--- config.mk ---
export PLATFORM = asap7
export DESIGN_NAME = i2c_apb_master
export DESIGN_NICKNAME = d
export VERILOG_FILES = /design/src/rtl/i2c_apb_pkg.sv /design/src/rtl/i2c_apb_master.sv
export SDC_FILE = /design/constraint.sdc
export NUM_CORES = 1
export LEC_CHECK = 0
export ABC_AREA = 1
export BUFFER_PORTS_ARGS = -buffer_cell BUFx2_ASAP7_75t_R
export CAP_MARGIN = 20
export CELL_PAD_IN_SITES_DETAIL_PLACEMENT = 2
export CELL_PAD_IN_SITES_GLOBAL_PLACEMENT = 2
export CORE_ASPECT_RATIO = 1.1
export CORE_MARGIN = 1.2
export CORE_UTILIZATION = 34
export CORNER = BC
export CTS_CLUSTER_DIAMETER = 40
export DETAILED_ROUTE_END_ITERATION = 8
export PLACE_DENSITY_LB_ADDON = 0.1
export SYNTH_ARGS = -nofsm -noshare
export SYNTH_HDL_FRONTEND = slang
export SYNTH_SLANG_ARGS = --single-unit
--- constraint.sdc ---
# times in ps, capacitances in fF
create_clock -name pclk_i -period 330 [get_ports pclk_i]
set_input_delay 16.5 -clock pclk_i [delete_from_list [all_inputs] [get_ports pclk_i]]
set_output_delay 16.5 -clock pclk_i [all_outputs]
set_load 10 [all_outputs]
--- src/rtl/i2c_apb_pkg.sv ---
// Shared definitions for the I2C APB requester, register block and benches.
package i2c_apb_pkg;

  // Requester FSM encoding
  typedef enum logic [1:0] {
    ST_IDLE   = 2'd0,
    ST_SETUP  = 2'd1,
    ST_ACCESS = 2'd2
  } apb_state_e;

  // I2C register block offsets
  localparam logic [7:0] REG_PRESC  = 8'h00;
  localparam logic [7:0] REG_CMD    = 8'h01;
  localparam logic [7:0] REG_TX     = 8'h02;
  localparam logic [7:0] REG_RX     = 8'h03;
  localparam logic [7:0] REG_ADDR   = 8'h04;
  localparam logic [7:0] REG_STATUS = 8'h05;

endpackage

--- src/rtl/i2c_apb_master.sv ---
// APB requester: one valid/ready command -> one SETUP+ACCESS transfer -> one
// response pulse. Supports back-to-back transfers and an ACCESS-phase timeout.
module i2c_apb_master
  import i2c_apb_pkg::*;
#(
  parameter int unsigned ADDR_W  = 32,
  parameter int unsigned DATA_W  = 32,
  parameter int unsigned TMO_CYC = 16
) (
  input  logic              pclk_i,
  input  logic              preset_n_i,
  input  logic              req_valid_i,
  output logic              req_ready_o,
  input  logic              req_write_i,
  input  logic [7:0]        req_addr_i,
  input  logic [DATA_W-1:0] req_wdata_i,
  output logic              rsp_valid_o,
  output logic [DATA_W-1:0] rsp_rdata_o,
  output logic              rsp_err_o,
  output logic              busy_o,
  output logic              psel_o,
  output logic              penable_o,
  output logic [ADDR_W-1:0] paddr_o,
  output logic              pwrite_o,
  output logic [DATA_W-1:0] pwdata_o,
  input  logic [DATA_W-1:0] prdata_i,
  input  logic              pready_i
);

  // Last ACCESS cycle index before the transfer is abandoned
  localparam logic [7:0] TMO_LAST = 8'(TMO_CYC - 1);

  apb_state_e        state_q, state_d;
  logic              psel_q, psel_d;
  logic              penable_q, penable_d;
  logic [ADDR_W-1:0] paddr_q, paddr_d;
  logic              pwrite_q, pwrite_d;
  logic [DATA_W-1:0] pwdata_q, pwdata_d;
  logic              rsp_valid_q, rsp_valid_d;
  logic              rsp_err_q, rsp_err_d;
  logic [DATA_W-1:0] rsp_rdata_q, rsp_rdata_d;
  logic [7:0]        tmo_q, tmo_d;

  logic              in_access;
  logic              tmo_hit;
  logic              xfer_done;

  assign in_access = (state_q == ST_ACCESS);
  assign tmo_hit   = in_access && !pready_i && (tmo_q == TMO_LAST);
  assign xfer_done = in_access && (pready_i || tmo_hit);

  // Ready in IDLE, and in the finishing ACCESS cycle so a new command can
  // chain straight into SETUP without an IDLE bubble.
  assign req_ready_o = (state_q == ST_IDLE) || xfer_done;

  // Next-state and registered-output computation
  always_comb begin
    state_d     = state_q;
    psel_d      = psel_q;
    penable_d   = penable_q;
    paddr_d     = paddr_q;
    pwrite_d    = pwrite_q;
    pwdata_d    = pwdata_q;
    rsp_valid_d = 1'b0;
    rsp_err_d   = rsp_err_q;
    rsp_rdata_d = rsp_rdata_q;
    tmo_d       = tmo_q;

    case (state_q)
      ST_IDLE: begin
        if (req_valid_i) begin
          paddr_d   = ADDR_W'(req_addr_i);
          pwdata_d  = req_wdata_i;
          pwrite_d  = req_write_i;
          psel_d    = 1'b1;
          penable_d = 1'b0;
          state_d   = ST_SETUP;
        end
      end
      ST_SETUP: begin
        penable_d = 1'b1;
        tmo_d     = '0;
        state_d   = ST_ACCESS;
      end
      ST_ACCESS: begin
        if (xfer_done) begin
          rsp_valid_d = 1'b1;
          rsp_err_d   = !pready_i;
          // Timed-out reads and all writes report zero data
          rsp_rdata_d = (pready_i && !pwrite_q) ? prdata_i : '0;
          penable_d   = 1'b0;
          tmo_d       = '0;
          if (req_valid_i) begin
            paddr_d  = ADDR_W'(req_addr_i);
            pwdata_d = req_wdata_i;
            pwrite_d = req_write_i;
            state_d  = ST_SETUP;
          end else begin
            psel_d  = 1'b0;
            state_d = ST_IDLE;
          end
        end else begin
          tmo_d = tmo_q + 8'd1;
        end
      end
      default: begin
        psel_d    = 1'b0;
        penable_d = 1'b0;
        tmo_d     = '0;
        state_d   = ST_IDLE;
      end
    endcase
  end

  // State and output registers; async reset aborts any transfer silently
  always_ff @(posedge pclk_i or negedge preset_n_i) begin
    if (!preset_n_i) begin
      state_q     <= ST_IDLE;
      psel_q      <= 1'b0;
      penable_q   <= 1'b0;
      paddr_q     <= '0;
      pwrite_q    <= 1'b0;
      pwdata_q    <= '0;
      rsp_valid_q <= 1'b0;
      rsp_err_q   <= 1'b0;
      rsp_rdata_q <= '0;
      tmo_q       <= '0;
    end else begin
      state_q     <= state_d;
      psel_q      <= psel_d;
      penable_q   <= penable_d;
      paddr_q     <= paddr_d;
      pwrite_q    <= pwrite_d;
      pwdata_q    <= pwdata_d;
      rsp_valid_q <= rsp_valid_d;
      rsp_err_q   <= rsp_err_d;
      rsp_rdata_q <= rsp_rdata_d;
      tmo_q       <= tmo_d;
    end
  end

  assign psel_o      = psel_q;
  assign penable_o   = penable_q;
  assign paddr_o     = paddr_q;
  assign pwrite_o    = pwrite_q;
  assign pwdata_o    = pwdata_q;
  assign rsp_valid_o = rsp_valid_q;
  assign rsp_err_o   = rsp_err_q;
  assign rsp_rdata_o = rsp_rdata_q;
  assign busy_o      = (state_q != ST_IDLE);

endmodule
**Word-level counts from Yosys, hierarchy flattened**

Index checks and enable logic that the tools add are counted.

- Flip-flop bits (word level): 111
- Word-level logic and storage cells: 58

- $add $sub $neg: 1
- Equality and inequality tests: 6
- Multiplexer cells: 25
- Bitwise logic cells: 1
- Reduce and logical (&&, ||, !) cells: 15

Operators by type and width:

| kind | count |
|---|---|
| $mux W32 | 5 |
| $pmux W32 S2 | 2 |
| $pmux W8 S2 | 1 |
| $mux W1 | 10 |
| $add A8 B1 Y8 const B | 1 |
| $eq A8 B4 Y1 const B | 1 |
| $mux W8 | 1 |
| $pmux W1 S3 | 2 |
| $pmux W2 S3 | 1 |
| $reduce_and A2 Y1 | 3 |
| $logic_and A1 B1 Y1 | 4 |
| $mux W2 | 2 |
| $ne A2 B2 Y1 const B | 2 |
| $reduce_and A4 Y1 | 1 |
| $reduce_bool A2 Y1 | 2 |
| $eq A2 B1 Y1 const B | 1 |
| $eq A2 B2 Y1 const B | 1 |
| $logic_not A1 Y1 | 2 |
| $logic_not A2 Y1 | 1 |
| $logic_or A1 B1 Y1 | 2 |
| $ne A2 B1 Y1 const B | 1 |
| $pmux W1 S2 | 1 |
| $not A1 Y1 | 1 |

**Depth between registers and ports, before layout**

- Depth in word-level cells: 7
- Depth in mapped cells: 8

**Least setup slack after synthesis**

OpenSTA, ideal clock, no wires.

- Kind: register to register
- Start: register tmo_q[0]
- End: register pwdata_q[12] (netlist: pwdata_o[12])
- Library setup time: 15.1 ps
- Data arrival time: 172.1 ps
- Required time: 314.9 ps
- Path slack: 142.7 ps
- Stages on the path, launching flop included: 9
- Buffers on the path: 2
- Period minus slack after synthesis: 187.3 ps
- Path through: DFFASRHQNx1 > NOR2x2 > NAND2x2 > OAI21x1 > OAI21x1 > BUFx6f > BUFx12f > NAND2x1 > OAI21x1

- Word-level cells in the longest chain between the ends: 6

RTL lines:

| element | line | source |
|---|---|---|
| from (decl) | i2c_apb_master.sv:42 | `logic [7:0] tmo_q, tmo_d;` |
| from (signal assigned) | i2c_apb_master.sv:138 | `tmo_q <= tmo_d;` |
| $eq A8 B4 Y1 | i2c_apb_master.sv:49 | `assign tmo_hit = in_access && !pready_i && (tmo_q == TMO_LAST);` |
| $logic_and A1 B1 Y1 | i2c_apb_master.sv:49 |  |
| $logic_or A1 B1 Y1 | i2c_apb_master.sv:50 | `assign xfer_done = in_access && (pready_i \|\| tmo_hit);` |
| $logic_and A1 B1 Y1 | i2c_apb_master.sv:50 |  |
| $ne A2 B1 Y1 (no line) | -- |  |
| $reduce_and A2 Y1 (no line) | -- |  |
| to (signal assigned) | i2c_apb_master.sv:134 | `pwdata_q <= pwdata_d;` |
| to (decl) | i2c_apb_master.sv:38 | `logic [DATA_W-1:0] pwdata_q, pwdata_d;` |

No other way between the ends.
A chain may end at the register's enable or synchronous reset.

**Worst setup path after layout**

- Start: register state_q[1]
- End: output req_ready_o

- Word-level cells in the longest chain between the ends: 6
- Elaborated cells on any way between the ends: 7
- Those cells by class: eq/ne: 1; reduce/logical: 6

RTL lines:

| element | line | source |
|---|---|---|
| from (decl) | i2c_apb_master.sv:33 | `apb_state_e state_q, state_d;` |
| from (signal assigned) | i2c_apb_master.sv:129 | `state_q <= state_d;` |
| $eq A2 B2 Y1 | i2c_apb_master.sv:48 | `assign in_access = (state_q == ST_ACCESS);` |
| $logic_and A1 B1 Y1 (2 in series) | i2c_apb_master.sv:49 |  |
| $logic_or A1 B1 Y1 | i2c_apb_master.sv:50 |  |
| $logic_and A1 B1 Y1 | i2c_apb_master.sv:50 |  |
| $logic_or A1 B1 Y1 (*) | i2c_apb_master.sv:54 | `assign req_ready_o = (state_q == ST_IDLE) \|\| xfer_done;` |
| to (decl) | i2c_apb_master.sv:13 | `output logic req_ready_o,` |

Mark *: on every way between the ends. The rest lies on a longest branch, timed or not.

==> results.sh <==
export IMPL_power_share_combinational_pct=53.2
export IMPL_critPathMaxStageDelay_ps=59
export IMPL_groute_usage_overall_pct=9.73
export IMPL_wl_m4_um=161
export IMPL_critical_path_startpoint_type="flop"
export IMPL_drt_first_iter_violations=130
export IMPL_coreArea_um2=176
export IMPL_worst_hold_path_type="primary input to asynchronous set/reset pin"
export IMPL_critPathMaxFanout=13
export IMPL_timing_slew_headroom_pct=44.6
export IMPL_worst_setup_path_end_kind="primary output"
export IMPL_run_status="finished, violations left"
export IMPL_flop_and_latch_count_out_of_synthesis=86
export IMPL_drt_total_wl_mm=1.99
export IMPL_clk_pin_slew_worst_paths_ps=20
export IMPL_globalRouteOverflowTotal=0
export IMPL_design_portCount=180
export IMPL_floorplan_initialDensity_pct=35.2
export IMPL_path_buf_inv=2
export IMPL_timing_max_transition_violations_final=0
export IMPL_num_fill_cells=1333
export IMPL_clk_path_buf_depth=2
export IMPL_syn_mean_instance_area_um2=0.137
export IMPL_synthesis_yosys_warnings=1
export IMPL_cp_dominant_cell_by_count="NOR2x1"
export IMPL_final_hold_violating_endpoints=3
export IMPL_cp_class="flop to primary output"
export IMPL_total_chip_power_mw=1.77
export IMPL_postLayoutSetupSlackWorst_ps=70.3
export IMPL_final_cell_area_um2=91.2
export IMPL_postCtsSetupBuffers=0
export IMPL_cts_resized_gates=0
export IMPL_power_share_sequential_pct=30.6
export IMPL_htree_levels=3
export IMPL_internal_power_mw=0.900
export IMPL_tns_ps=0
export IMPL_post_placement_cell_area_um2=77.9
export IMPL_timing_clock_skew_ps=2.87
export IMPL_drive_above_1_share_pct=42.1
export IMPL_grt_pass1_wl_mm=3.13
export IMPL_clock_latency_ps=47
export IMPL_die_w_um=15.3
export IMPL_cp_slowest_cell="DFFASRHQNx1"
export IMPL_detailedPlacementHpwl_mm=1.19
export IMPL_numPortBuffers=155
export IMPL_cts_buffers=9
export IMPL_grt_start_max_net_pins=60
export IMPL_timing_final_crit_period_ps=260
export IMPL_row_count=51
export IMPL_cts_sinks=86
export IMPL_ys_async_sr_fraction_pct=100
export IMPL_failing_checks="hold timing"
export IMPL_p_per_area_mw_per_mm2=19500
export IMPL_tightest_slew_ps=177
export IMPL_clkPwrFrac_pct=16.3
export IMPL_finalSetupViolations=0
export IMPL_route_detailed_wl_per_inst_um=2.10
export IMPL_routed_via_count=5332
export IMPL_wirelength_m2_um=682
export IMPL_top_layer_used="M5"
export IMPL_ant_nets=0
export IMPL_max_cap_violations=0
export IMPL_post_route_period_util_pct=78.7
export IMPL_cts_tree="built"
export IMPL_gpl_final_weighted_congestion=0.521
export IMPL_final_nets=917
export IMPL_critical_path_top_delay_family="simple AND/OR/NAND/NOR gates"
export IMPL_synth_distinct_cells=25
export IMPL_detail_route_vias_per_cell=5.64
export IMPL_die_height_um=16.6
export IMPL_n_antenna_cell=0
export IMPL_area_growth_syn_to_layout_pct=47.1
export IMPL_netSwitchingPower_mw=0.873
export IMPL_yosys_most_used_dff="DFFASRHQNx1"
export IMPL_cell_breakdown_of_the_critical_path="NOR2x1, INVx1, NOR2x1, NOR2x1, BUFx2"
export IMPL_first_pass_iters=4
export IMPL_worst_hold_slack_ps=-4.19
export IMPL_worst_ep_arrival_time_ps=243
export IMPL_syn_area_um2=62.0
export IMPL_synth_yosys_seq_area_share_pct=52.6
export IMPL_switching_share_pct=49.2
export IMPL_remaining_drc_errors=0
export IMPL_grt_pass1_vias=5668
export IMPL_routed_wl_m3_mm=1.05
export IMPL_rsz0062_at_grt="no"
export IMPL_post_cts_hold_buffer_count=153
export IMPL_clock_root_buffer="BUFx4"
export IMPL_ir_worst_vdd_uv=3520
export IMPL_place_worst_setup_slack_ps=94.1
export IMPL_worst_endpoint_required_ps=314
export IMPL_power_leakage_nw=40.4
export IMPL_achievable_frequency_ghz=3.85
export IMPL_cells_after_synth=451
export IMPL_fp_dieArea_um2=253
## cells in the final DEF (no fill, tap or decap), drive strengths merged
master / instances
XNOR2: 2
NOR3: 1
BUF: 329
NAND2: 47
AND4: 32
NOR2: 8
NAND3: 1
OR2: 1
OA21: 1
XOR2: 3
AOI21: 1
DFFASRHQN: 86
TIELO: 24
OAI22: 5
INV: 130
AO21: 34
AND2: 5
TIEHI: 86
OAI21: 48
## state kept, by name, summed over array words and instances (netlist names)
register     cells
pwdata_o        32
rsp_rdata_o     32
paddr_o          8
tmo_q            8
state_q          2
psel_o           1
pwrite_o         1
rsp_err_o        1
rsp_valid_o      1
## power groups by stage
stage               Combinational (mW)  Clock [mW]  Sequential [mW]
detailed placement               0.896           0            0.551
global route                     0.977       0.303            0.549
CTS                              0.938       0.293            0.541
floorplan                        0.725           0            0.537
finish                           0.943       0.288            0.543
global placement                 0.889           0            0.549
## worst paths after layout
kind                        startpoint         endpoint  slack [ps]  cells past startpoint
min in group pclk_i        prdata_i[6]   rsp_rdata_o[6]           2                      4
hold / removal              preset_n_i  rsp_rdata_o[13]          -4                      2
setup reg to reg            state_q[1]      pwdata_o[0]          82                      6
hold reg to reg                 psel_o           psel_o          38                      1
max in group asynchronous   preset_n_i     pwdata_o[28]         236                      3
setup / recovery            state_q[1]      req_ready_o          70                      5
## worst reg2reg max path, delay by kind of cell, from the launching register on
kind	cells	stage delay [ps]
compound gates	2	26
simple gates	2	101
buf+inv	2	56
flops	1	59
## synthesized netlist by cell type, types with 2 or more instances
cell | n | area (µm²)
OAI22x1 | 5 | 0.729
OAI21x1 | 48 | 5.60
AND4x1 | 32 | 3.27
AND2x2 | 5 | 0.437
INVx2 | 2 | 0.117
INVx1 | 127 | 5.55
XNOR2x2 | 2 | 0.321
NAND2x1 | 37 | 3.24
XOR2x2 | 3 | 0.481
BUFx2 | 37 | 2.70
DFFASRHQNx1 | 86 | 32.6
NAND2x2 | 10 | 1.46
BUFx3 | 4 | 0.350
BUFx6f | 3 | 0.437
AO21x1 | 34 | 2.97
NOR2x1 | 7 | 0.612
## cell families after synthesis
family | count (synthesis) | share of synthesized area (%)
AO/OA/AOI/OAI | 89 | 15.4
XOR/XNOR | 5 | 1.29
buffers and inverters | 174 | 15.2
flip-flops | 86 | 52.6
AND/OR/NAND/NOR | 95 | 15.4
other | 2 | 0.141
## final cells by class
cell class / instances / area, µm² / area share [%]
tie: 110 / 4.81 / 5.28
timing repair buffer: 315 / 23.2 / 25.4
clock buffer: 14 / 1.97 / 2.16
clock inverter: 1 / 0.0875 / 0.0960
sequential: 86 / 32.6 / 35.8
multi-input combinational: 189 / 19.9 / 21.8
tap: 102 / 2.97 / 3.26
inverter: 129 / 5.67 / 6.22
## metrics by stage
step	hold slack, ps	util (%)	instances
floorplan	-0.403	-	559
global placement	29.5	44.2	777
detailed placement	29.9	44.2	777
CTS	0.0306	51.7	945
global route	0.0907	51.7	946
finish	-4.19	51.7	946
## routing by layer
metal	up-vias	track usage, %
M7	-	0
M6	0	0
M5	0	3.45
M4	108	3.11
M3	320	21.6
M2	2897	18.9
M1	2007	-
No activity file was read; power rests on OpenSTA's default activity.
